File: src/rtl/fir3_inverse_pkg.sv
// Shared constants and FSM encoding for the three-tap FIR inverse filter.
package fir3_inverse_pkg;

  localparam int OPERAND_SIZE = 8;
  localparam int PRODUCT_SIZE = 2 * OPERAND_SIZE;

  typedef enum logic [1:0] {
    S_IDLE = 2'd0,
    S_P1   = 2'd1,
    S_P2   = 2'd2,
    S_DONE = 2'd3
  } state_t;

endpackage

File: src/rtl/fir3_inverse_arith.sv
// Arithmetic primitives for the inverse filter: a combinational radix-2 Booth
// multiplier and a carry-lookahead adder built from 4-bit lookahead groups.
module booth_mult
  import fir3_inverse_pkg::*;
#(
  parameter int W = OPERAND_SIZE,
  parameter int P = PRODUCT_SIZE
) (
  input  logic [W-1:0] a_i,
  input  logic [W-1:0] b_i,
  output logic [P-1:0] p_o
);

  logic [P-1:0] a_ext;
  logic [W:0]   b_pair;
  logic [P-1:0] sum;

  always_comb begin
    a_ext  = P'($signed(a_i));
    b_pair = {b_i, 1'b0};
    sum    = '0;
    // Recode each adjacent bit pair of b into {-1, 0, +1} times a shifted copy of a.
    for (int i = 0; i < W; i++) begin
      case (b_pair[i +: 2])
        2'b01:   sum = sum + (a_ext << i);
        2'b10:   sum = sum - (a_ext << i);
        default: sum = sum;
      endcase
    end
    p_o = sum;
  end

endmodule

module cla_adder #(
  parameter int N = 16
) (
  input  logic [N-1:0] a_i,
  input  logic [N-1:0] b_i,
  input  logic         cin_i,
  output logic [N-1:0] sum_o
);

  localparam int NG = (N + 3) / 4;
  localparam int NP = NG * 4;

  logic [NP-1:0] gen, prop, s_pad;
  logic [3:0]    g, p, cc;
  logic          c;

  always_comb begin
    gen   = NP'(a_i) & NP'(b_i);
    prop  = NP'(a_i) ^ NP'(b_i);
    s_pad = '0;
    g     = '0;
    p     = '0;
    cc    = '0;
    c     = cin_i;
    for (int gi = 0; gi < NG; gi++) begin
      g     = gen[gi*4 +: 4];
      p     = prop[gi*4 +: 4];
      cc[0] = c;
      cc[1] = g[0] | (p[0] & c);
      cc[2] = g[1] | (p[1] & g[0]) | (p[1] & p[0] & c);
      cc[3] = g[2] | (p[2] & g[1]) | (p[2] & p[1] & g[0]) | (p[2] & p[1] & p[0] & c);
      c     = g[3] | (p[3] & g[2]) | (p[3] & p[2] & g[1]) | (p[3] & p[2] & p[1] & g[0])
              | ((&p) & c);
      s_pad[gi*4 +: 4] = p ^ cc;
    end
    sum_o = s_pad[N-1:0];
  end

endmodule

File: src/rtl/fir3_inverse.sv
// Sequential deconvolver for y = 2^K*x[n] + c1*x[n-1] + c2*x[n-2]; one shared
// multiplier is stepped over the two history taps, all arithmetic mod 2^(2*WIDTH).
//
// state  | meaning
// IDLE   | ready for y; latches y and coefficients on handshake
// P1     | acc <= acc - h1*k1
// P2     | x <= (acc - h2*k2) >>> K, raise out_valid
// DONE   | hold x until out_ready, then shift history
module fir3_inverse
  import fir3_inverse_pkg::*;
#(
  parameter int WIDTH = OPERAND_SIZE,
  parameter int K     = 0
) (
  input  logic                 clk,
  input  logic                 rst_n,
  input  logic                 in_valid,
  output logic                 in_ready,
  input  logic [2*WIDTH-1:0]   y,
  input  logic [WIDTH-1:0]     c1,
  input  logic [WIDTH-1:0]     c2,
  input  logic                 flush,
  output logic                 out_valid,
  input  logic                 out_ready,
  output logic [WIDTH-1:0]     x
);

  localparam int PW = 2 * WIDTH;

  state_t           state_q;
  logic             in_ready_q;
  logic             out_valid_q;
  logic [PW-1:0]    acc_q;
  logic [WIDTH-1:0] k1_q, k2_q, h1_q, h2_q, x_q;

  logic [WIDTH-1:0] op_a, op_b;
  logic [PW-1:0]    prod;
  logic [PW-1:0]    diff;
  logic [WIDTH-1:0] x_d;

  assign op_a = (state_q == S_P2) ? h2_q : h1_q;
  assign op_b = (state_q == S_P2) ? k2_q : k1_q;

  booth_mult #(.W(WIDTH), .P(PW)) u_mult (
    .a_i (op_a),
    .b_i (op_b),
    .p_o (prod)
  );

  cla_adder #(.N(PW)) u_sub (
    .a_i   (acc_q),
    .b_i   (~prod),
    .cin_i (1'b1),
    .sum_o (diff)
  );

  // Low WIDTH bits of an arithmetic right shift by K are just diff[K +: WIDTH].
  assign x_d = diff[K +: WIDTH];

  always_ff @(posedge clk or negedge rst_n) begin
    if (!rst_n) begin
      state_q     <= S_IDLE;
      in_ready_q  <= 1'b1;
      out_valid_q <= 1'b0;
      acc_q       <= '0;
      k1_q        <= '0;
      k2_q        <= '0;
      h1_q        <= '0;
      h2_q        <= '0;
      x_q         <= '0;
    end else if (flush) begin
      state_q     <= S_IDLE;
      in_ready_q  <= 1'b1;
      out_valid_q <= 1'b0;
      h1_q        <= '0;
      h2_q        <= '0;
    end else begin
      case (state_q)
        S_IDLE: if (in_valid) begin
          acc_q      <= y;
          k1_q       <= c1;
          k2_q       <= c2;
          in_ready_q <= 1'b0;
          state_q    <= S_P1;
        end
        S_P1: begin
          acc_q   <= diff;
          state_q <= S_P2;
        end
        S_P2: begin
          x_q         <= x_d;
          out_valid_q <= 1'b1;
          state_q     <= S_DONE;
        end
        S_DONE: if (out_ready) begin
          h2_q        <= h1_q;
          h1_q        <= x_q;
          out_valid_q <= 1'b0;
          in_ready_q  <= 1'b1;
          state_q     <= S_IDLE;
        end
        default: state_q <= S_IDLE;
      endcase
    end
  end

  assign in_ready  = in_ready_q;
  assign out_valid = out_valid_q;
  assign x         = x_q;

endmodule

File: config.mk
export PLATFORM = asap7
export DESIGN_NAME = fir3_inverse
export DESIGN_NICKNAME = d
export VERILOG_FILES = /design/src/rtl/fir3_inverse_pkg.sv /design/src/rtl/fir3_inverse_arith.sv /design/src/rtl/fir3_inverse.sv
export SDC_FILE = /design/constraint.sdc
export NUM_CORES = 1
export LEC_CHECK = 0
export ABC_AREA = 0
export BUFFER_PORTS_ARGS = -buffer_cell BUFx3_ASAP7_75t_R
export CAP_MARGIN = 20
export CORE_MARGIN = 2
export CORE_UTILIZATION = 62
export CORNER = TC
export CTS_BUF_LIST = BUFx4_ASAP7_75t_R
export CTS_CLUSTER_SIZE = 25
export DETAILED_ROUTE_END_ITERATION = 12
export PLACE_DENSITY = 0.87
export SYNTH_ARGS = -nofsm -noshare
export SYNTH_HDL_FRONTEND = slang
export SYNTH_SLANG_ARGS = --single-unit
File: constraint.sdc
# times in ps, capacitances in fF
create_clock -name clk -period 1330 [get_ports clk]
set_input_delay 133 -clock clk [delete_from_list [all_inputs] [get_ports clk]]
set_output_delay 133 -clock clk [all_outputs]
set_load 5 [all_outputs]
==> results.cfg, run 1 <==
[status]
status = finished clean

[die]
die_area_um2 = 207
io_pins = 47
core_um2 = 103
rows = 37
die_h_um = 14.4
die_w_um = 14.4
initial_core_util = 0.648

[routing]
drcViolationCount = 0
wl_per_cell_um = 1.97
vias_per_cell = 7.24
ant_nets = 0
firstDrtPassIters = 2
routed_wirelength_um = 1300
dr_total_vias = 4803
drt_iter0_markers = 123

[worst_setup_path]
arrival_ps = 1321
startpoint = state_q[0]$_DFFE_PN0P_
cp_max_fo = 19
cp_common_cell = FAx1
r2r_end = acc_q[7]$_DFFE_PN0P_
r2r_slack_ps = 52
critPathCapture = acc_q[7]$_DFFE_PN0P_
critPathMaxStageDelay_ps = 85
ff2ff_path_depth = 38
crit_buf_inv = 6
cp_top_family = adder cells
cp_slowest_cell = DFFASRHQNx1
crit_path_end_kind = flop
worstPathRequired_ps = 1373
crit_path_start_kind = flop
r2r-start = state_q[0]$_DFFE_PN0P_
crit_type = reg2reg
crit_cells = 38

[yosys]
yosys.area.top_type = DFFASRHQNx1
syn_inst = 509
synth.distinct_cells = 38
ys_seq_elements = 52
ys_warn_count = 1
seq_area_frac_synth = 0.295
ys.flop_type = DFFASRHQNx1
synth_area_leaders = DFFASRHQNx1 (30%), AO21x1 (8.9%), XNOR2x2 (7.0%)
synth.top_cell.area_share = 0.295
syn_area_um2 = 66.7
async_flop_share = 1.00
syn_avg_cell_area_um2 = 0.131

[global_route]
grt_pass1_wl_um = 2120
grt_pass1_vias = 4374
grt_max_degree = 53
grt-ovfl-total = 0
grt_usage = 0.0758

[sta]
final.setup.tns_ps = 0
clock.fmax_mhz = 783
setup_viol = 0
worstMarginPinSlew_ps = 274
maxSlewViolCount = 0
hold_viol_final = 0
period_minus_slack_ps = 1278
grt_setup_unrepaired = no
fin_skew_ps = 4.30
slew_headroom = 0.143
min_period_over_period = 0.961

[clocking]
cts_buffers = 5
clkSinkCount = 52
h-tree-depth = 2
cts_tree = done
clk_pin_slew_worst_paths_ps = 31
clk_latency_ps = 61
root_buffer = BUFx4
hold_buffers = 0
clk_path_buf_depth = 2

[place]
dp_hpwl_um = 1050
portBuffers = 38
place.gp.congestion = 0.615

[cells_and_area]
antennaDiodeCount = 0
num-nets-final = 646
n_fill_cell = 531
drive_above_1_share = 0.284
syn_to_final_growth_pct = 10.6

[hold_path]
hold_path_startpoint = h2_q[7]$_DFFE_PN0P_
holdCritPathClass = reg2reg

[flow_run]
cap_viol_max_count = 0
-- worst min path at each step --
stage / to / depth (start not counted)
after CTS: h2_q[7]$_DFFE_PN0P_ / 1
after detailed placement: h2_q[7]$_DFFE_PN0P_ / 1
after global routing: h2_q[5]$_DFFE_PN0P_ / 1
after floorplan: h2_q[7]$_DFFE_PN0P_ / 1
after global placement: h2_q[7]$_DFFE_PN0P_ / 1
final: h2_q[7]$_DFFE_PN0P_ / 1
-- cell families (layout without fill, tap and decap cells) --
family | count (synthesis) | after routing | share of synthesized area
other | 1 | 52 | 0.000655
buffers and inverters | 74 | 103 | 0.0679
and+or+nand+nor | 166 | 166 | 0.228
adders and majority gates | 21 | 21 | 0.0642
AOI/OAI and AO/OA | 155 | 155 | 0.247
DFF | 52 | 52 | 0.295
xor gates and xnor gates | 40 | 40 | 0.0970
-- stage by stage --
stage | hold slack (ps) | util | instances | setup WS [ps] | instance area, um2
global placement | 55.7 | 0.706 | 653 | 49.1 | 72.8
detailed placement | 56.8 | 0.706 | 653 | 17.2 | 72.8
global route | 56.0 | 0.716 | 663 | 9.01 | 73.8
floorplan | 53.9 | - | 560 | 98.2 | 69.0
CTS | 55.3 | 0.713 | 661 | 12.1 | 73.5
finish | 55.9 | 0.716 | 663 | 52.4 | 73.8
-- worst register-to-register path, delay by kind of cell (launching register included) --
family,cells,stage delay (ps)
fa+ha+maj,10,367
compound gates,4,123
simple gates,10,271
flops,1,85
buf+inv,6,134
xor+xnor,8,281
-- per-layer routing --
| layer | routed length, um | share of wire | vias to the layer above | GRT usage |
|---|---|---|---|---|
| M1 | - | - | 1764 | - |
| M2 | 435 | 0.33 | 2680 | 0.173 |
| M3 | 678 | 0.52 | 319 | 0.159 |
| M4 | 145 | 0.11 | 40 | 0.0156 |
| M5 | 44 | 0.034 | 0 | 0.0199 |
| M6 | 0 | 0 | 0 | 0 |
| M7 | 0 | 0 | - | 0 |
-- what timing repair did --
action,CTS,global route
gates resized for setup,0,2
setup endpoints to repair,0,2
setup buffers,0,2
-- flip-flops by register name, indices dropped and copies added (netlist names) --
register and flops:
k1_q 8, x 8, acc_q 8, state_q 2, out_valid 1, h2_q 8, in_ready 1, h1_q 8
k2_q 8
-- cell type report --
type | instances | area [um2] | share of cell area
Inverter | 48 | 2.23 | 0.0302
Clock inverter | 3 | 0.233 | 0.00316
Timing Repair Buffer | 47 | 4.11 | 0.0557
Tie cell | 52 | 2.27 | 0.0308
Multi-Input combinational cell | 382 | 42.6 | 0.577
Tap cell | 74 | 2.16 | 0.0292
Sequential cell | 52 | 19.7 | 0.267
Clock buffer | 5 | 0.510 | 0.00691
-- placed cells by master (no fill, tap or decap), drive strengths merged, types with 7 or more instances in the layout --
master / instances
XOR2: 8
AO22: 10
TIEHI: 52
NAND2: 43
DFFASRHQN: 52
AOI21: 20
FA: 21
AO21: 68
XNOR2: 32
OR3: 20
INV: 51
AND2: 22
NOR2: 37
BUF: 52
OA21: 27
OA211: 7
OAI21: 14
AND3: 22
OR4: 8
-- Yosys cell counts, drive strengths merged, types with 2 or more instances --
cell        n
AO21       68
DFFASRHQN  52
INV        48
NAND2      43
NOR2       37
XNOR2      32
OA21       27
BUF        26
AND2       22
AND3       22
FA         21
AOI21      20
OR3        20
OAI21      14
AO22       10
OR4         8
XOR2        8
OA211       7
OA31        5
OR2         5
AND4        4
AOI22       3
NOR3        2
Power of run 1 is not shown: default switching activity piles up to over one toggle a cycle in this logic, so the estimate is an artifact.
==> inputs of run 2 (changes only) <==
--- a/config.mk
+++ b/config.mk
@@ -8,7 +8,8 @@
 export ABC_AREA = 0
 export BUFFER_PORTS_ARGS = -buffer_cell BUFx3_ASAP7_75t_R
 export CAP_MARGIN = 20
-export CORE_MARGIN = 2
+export CORE_ASPECT_RATIO = 0.9
+export CORE_MARGIN = 1.5
 export CORE_UTILIZATION = 62
 export CORNER = TC
 export CTS_BUF_LIST = BUFx4_ASAP7_75t_R
==> results.cfg, run 2 (synthesis gave the netlist of run 1 again) <==
[cells_and_area]
syn_to_final_growth_pct = 11.0
n_fill_cell = 541
mostFrequentLayoutCell = AO21x1
antennaDiodeCount = 0
mostFrequentLayoutCells = AO21x1 (68), DFFASRHQNx1 (52), TIEHIx1 (52)
drive_above_1_share = 0.283
num-nets-final = 647

[worst_setup_path]
critPathMaxStageDelay_ps = 88
cp_common_cell = FAx1
crit_path_start_kind = flop
worstPathRequired_ps = 1374
arrival_ps = 1330
crit_buf_inv = 6
cp_slowest_cell = DFFASRHQNx1
crit_path_end_kind = flop
crit_type = reg2reg
cp_max_fo = 19
cp_top_family = adder cells

[routing]
ant_nets = 0
m3_length_um = 697
wl_m2_um = 443
firstDrtPassIters = 4
wl_per_cell_um = 2.00
routed_wirelength_um = 1330
drcViolationCount = 0
vias_per_cell = 7.31
drt_iter0_markers = 168
dr_total_vias = 4838
dr_wl_m4_um = 147

[sta]
hold_viol_final = 0
setup_viol = 0
worstMarginPinSlew_ps = 195
fin_skew_ps = 5.74
period_minus_slack_ps = 1286
clock.fmax_mhz = 778
final.setup.tns_ps = 0
maxSlewViolCount = 0
grt_setup_unrepaired = no
slew_headroom = 0.390
min_period_over_period = 0.967

[die]
die_area_um2 = 179
die_h_um = 12.8
io_pins = 47
core_um2 = 106
die_w_um = 13.9
initial_core_util = 0.630
rows = 36

[place]
portBuffers = 38
place.gp.congestion = 0.603
dp_hpwl_um = 1040

[clocking]
clk_latency_ps = 62
root_buffer = BUFx4
cts_tree = done
clk_path_buf_depth = 2
hold_buffers = 0
cts_buffers = 5
clk_pin_slew_worst_paths_ps = 34
clkSinkCount = 52
h-tree-depth = 2

[global_route]
grt_pass1_vias = 4531
grt_usage = 0.0887
grt_max_degree = 53
grt_pass1_wl_um = 2140
grt-ovfl-total = 0

[hold_path]
holdCritPathClass = reg2reg

[flow_run]
cap_viol_max_count = 0

[status]
status = finished clean
run 2: per-layer routing:
metal / up-vias / GRT usage / share of wire
M6: 0 / 0 / 0
M5: 0 / 0.0176 / 0.029
M7: - / 0 / 0
M1: 1767 / - / -
M2: 2676 / 0.212 / 0.33
M3: 351 / 0.187 / 0.53
M4: 44 / 0.0129 / 0.11
run 2: path summary, 6_finish.rpt:
path                                   startpoint  cells past startpoint                   end  slack (ps)
min in group asynchronous                   rst_n                      1   k2_q[3]$_DFFE_PN0P_          79
min                           h2_q[4]$_DFFE_PN0P_                      1   h2_q[4]$_DFFE_PN0P_          55
max in group asynchronous                   rst_n                      1  in_ready$_DFFE_PN1P_        1154
max                        state_q[0]$_DFFE_PN0P_                     38  acc_q[7]$_DFFE_PN0P_          44
max reg2reg                state_q[0]$_DFFE_PN0P_                     38  acc_q[7]$_DFFE_PN0P_          44
min reg2reg                   h2_q[4]$_DFFE_PN0P_                      1   h2_q[4]$_DFFE_PN0P_          55
run 2: area by class of cell:
class,count,area (um2),share of cell area
tie,52,2.27,0.0307
sequential,52,19.7,0.266
inverter,48,2.23,0.0301
clock buffer,5,0.510,0.00689
tap,72,2.10,0.0283
clock inverter,3,0.539,0.00728
multi-input combinational,382,42.5,0.574
timing repair buffer,48,4.20,0.0567
run 2: per-stage QoR:
step           setup slack, ps   util  cell area, um2  hold WS, ps  std cells
2_1_floorplan             98.2      -            69.0         53.9        560
3_3_place_gp              44.0  0.686            72.7         55.5        651
3_5_place_dp              18.8  0.686            72.7         56.9        651
4_1_cts                   10.8  0.696            73.8         55.2        659
5_1_grt                   2.07  0.699            74.1         56.6        662
6_report                  44.2  0.699            74.1         54.8        662
run 2: what timing repair did:
item | 4_1_cts | 5_1_grt
endpoints found under the setup margin | 0 | 2
resized for setup | 0 | 1
setup buffers | 0 | 3
Power of run 2 is left out for the same reason.
==> inputs of run 3 (changes only) <==
--- a/config.mk
+++ b/config.mk
@@ -8,7 +8,7 @@
 export ABC_AREA = 0
 export BUFFER_PORTS_ARGS = -buffer_cell BUFx3_ASAP7_75t_R
 export CAP_MARGIN = 20
-export CORE_ASPECT_RATIO = 0.9
+export CORE_ASPECT_RATIO = 0.7
 export CORE_MARGIN = 1.5
 export CORE_UTILIZATION = 62
 export CORNER = TC
==> results.cfg, run 3 (synthesis gave the netlist of run 1 again) <==
[global_route]
grt_max_degree = 53
grt_pass1_vias = 4577
grt-ovfl-total = 0
grt_usage = 0.0928
grt_pass1_wl_um = 2220

[clocking]
hold_buffers = 0
root_buffer = BUFx4
clk_path_buf_depth = 2
cts_buffers = 5
cts_tree = done
clk_latency_ps = 62
clk_pin_slew_worst_paths_ps = 31
clkSinkCount = 52
h-tree-depth = 2

[die]
die_area_um2 = 180
core_um2 = 104
initial_core_util = 0.645
die_h_um = 11.7
rows = 31
io_pins = 47
die_w_um = 15.4

[sta]
hold_ws_ps = 56.3
period_minus_slack_ps = 1278
fin_skew_ps = 4.98
maxSlewViolCount = 0
min_period_over_period = 0.961
setup_viol = 0
hold_viol_final = 0
worstMarginPinSlew_ps = 159
final.setup.tns_ps = 0
clock.fmax_mhz = 782
grt_setup_unrepaired = no
slew_headroom = 0.505

[routing]
firstDrtPassIters = 3
wl_per_cell_um = 2.10
dr_total_vias = 4904
ant_nets = 0
drt_iter0_markers = 134
drcViolationCount = 0
routed_wirelength_um = 1360
vias_per_cell = 7.56

[worst_setup_path]
cp_max_fo = 14
ff2ff_path_depth = 37
arrival_ps = 1322
worstPathRequired_ps = 1374
crit_buf_inv = 5
r2r_end = acc_q[7]$_DFFE_PN0P_
cp_top_family = adder cells
critPathMaxStageDelay_ps = 69
cp_common_cell = FAx1
r2r_slack_ps = 52
cp_slowest_cell = DFFASRHQNx1
r2r-start = state_q[0]$_DFFE_PN0P_
crit_path_end_kind = flop
crit_path_start_kind = flop
crit_type = reg2reg

[place]
dp_hpwl_um = 1070
portBuffers = 38
place.gp.congestion = 0.578
place_area_um2 = 72.3

[cells_and_area]
mostFrequentLayoutCells = AO21x1 (68), DFFASRHQNx1 (52), TIEHIx1 (52)
antennaDiodeCount = 0
syn_to_final_growth_pct = 10.2
num-nets-final = 644
n_fill_cell = 553
mostFrequentLayoutCell = AO21x1
drive_above_1_share = 0.281
final_design_area_no_fill_um2 = 73.6

[hold_path]
holdCritPathClass = reg2reg
hold_depth = 1
hold_path_startpoint = h2_q[4]$_DFFE_PN0P_
hold_end = h2_q[4]$_DFFE_PN0P_

[status]
status = finished clean

[flow_run]
cap_viol_max_count = 0
-- run 3: changes by cell type in the layout (fill, tap and decap cells not counted) --
cell	previous run	this run
INVx6	1	0
INVx3	2	1
CKINVDCx6p67	1	0
NAND2x1	42	41
BUFx3	48	44
BUFx4	5	6
BUFx6f	0	1
INVx2	0	1
NAND2x2	1	2
CKINVDCx5p33	0	1
-- run 3: cell type report --
cell class                 count  area [um2]  area share
clock inverter                 2       0.379     0.00515
sequential                    52        19.7       0.268
inverter                      48        2.23      0.0303
multi-input combinational    382        42.6       0.579
timing repair buffer          45        3.99      0.0543
tie                           52        2.27      0.0309
clock buffer                   6       0.612     0.00832
tap                           62        1.81      0.0246
-- run 3: timing repair --
action,4_1_cts,5_1_grt
hold endpoints to repair,0,0
resized for setup,0,2
setup buffers,0,1
endpoints found under the setup margin,0,2
-- run 3: how the worst max path moves through the flow --
stage                                      start              endpoint  slack, ps  cells past startpoint
after floorplan           state_q[1]$_DFFE_PN0P_  acc_q[7]$_DFFE_PN0P_         98                     39
after global placement    state_q[0]$_DFFE_PN0P_  acc_q[7]$_DFFE_PN0P_         49                     36
after detailed placement  state_q[0]$_DFFE_PN0P_  acc_q[7]$_DFFE_PN0P_         22                     36
after CTS                 state_q[0]$_DFFE_PN0P_  acc_q[7]$_DFFE_PN0P_         14                     36
after global routing      state_q[0]$_DFFE_PN0P_  acc_q[7]$_DFFE_PN0P_         11                     37
final                     state_q[0]$_DFFE_PN0P_  acc_q[7]$_DFFE_PN0P_         52                     37
-- run 3: routing by layer --
| layer | share of wire | vias up | GRT usage | wire, um |
|---|---|---|---|---|
| M1 | - | 1760 | - | - |
| M2 | 0.33 | 2745 | 0.215 | 453 |
| M3 | 0.48 | 358 | 0.179 | 656 |
| M4 | 0.15 | 41 | 0.0333 | 204 |
| M5 | 0.035 | 0 | 0.0257 | 47 |
| M6 | 0 | 0 | 0 | 0 |
| M7 | 0 | - | 0 | 0 |
-- run 3: stage by stage --
stage               setup slack (ps)  cells  utilization
floorplan                       98.2    560            -
global placement                49.1    640        0.699
detailed placement              21.9    640        0.699
CTS                             14.4    648        0.708
global route                    10.9    649        0.711
finish                          52.0    649        0.711
Power of run 3 is left out for the same reason.
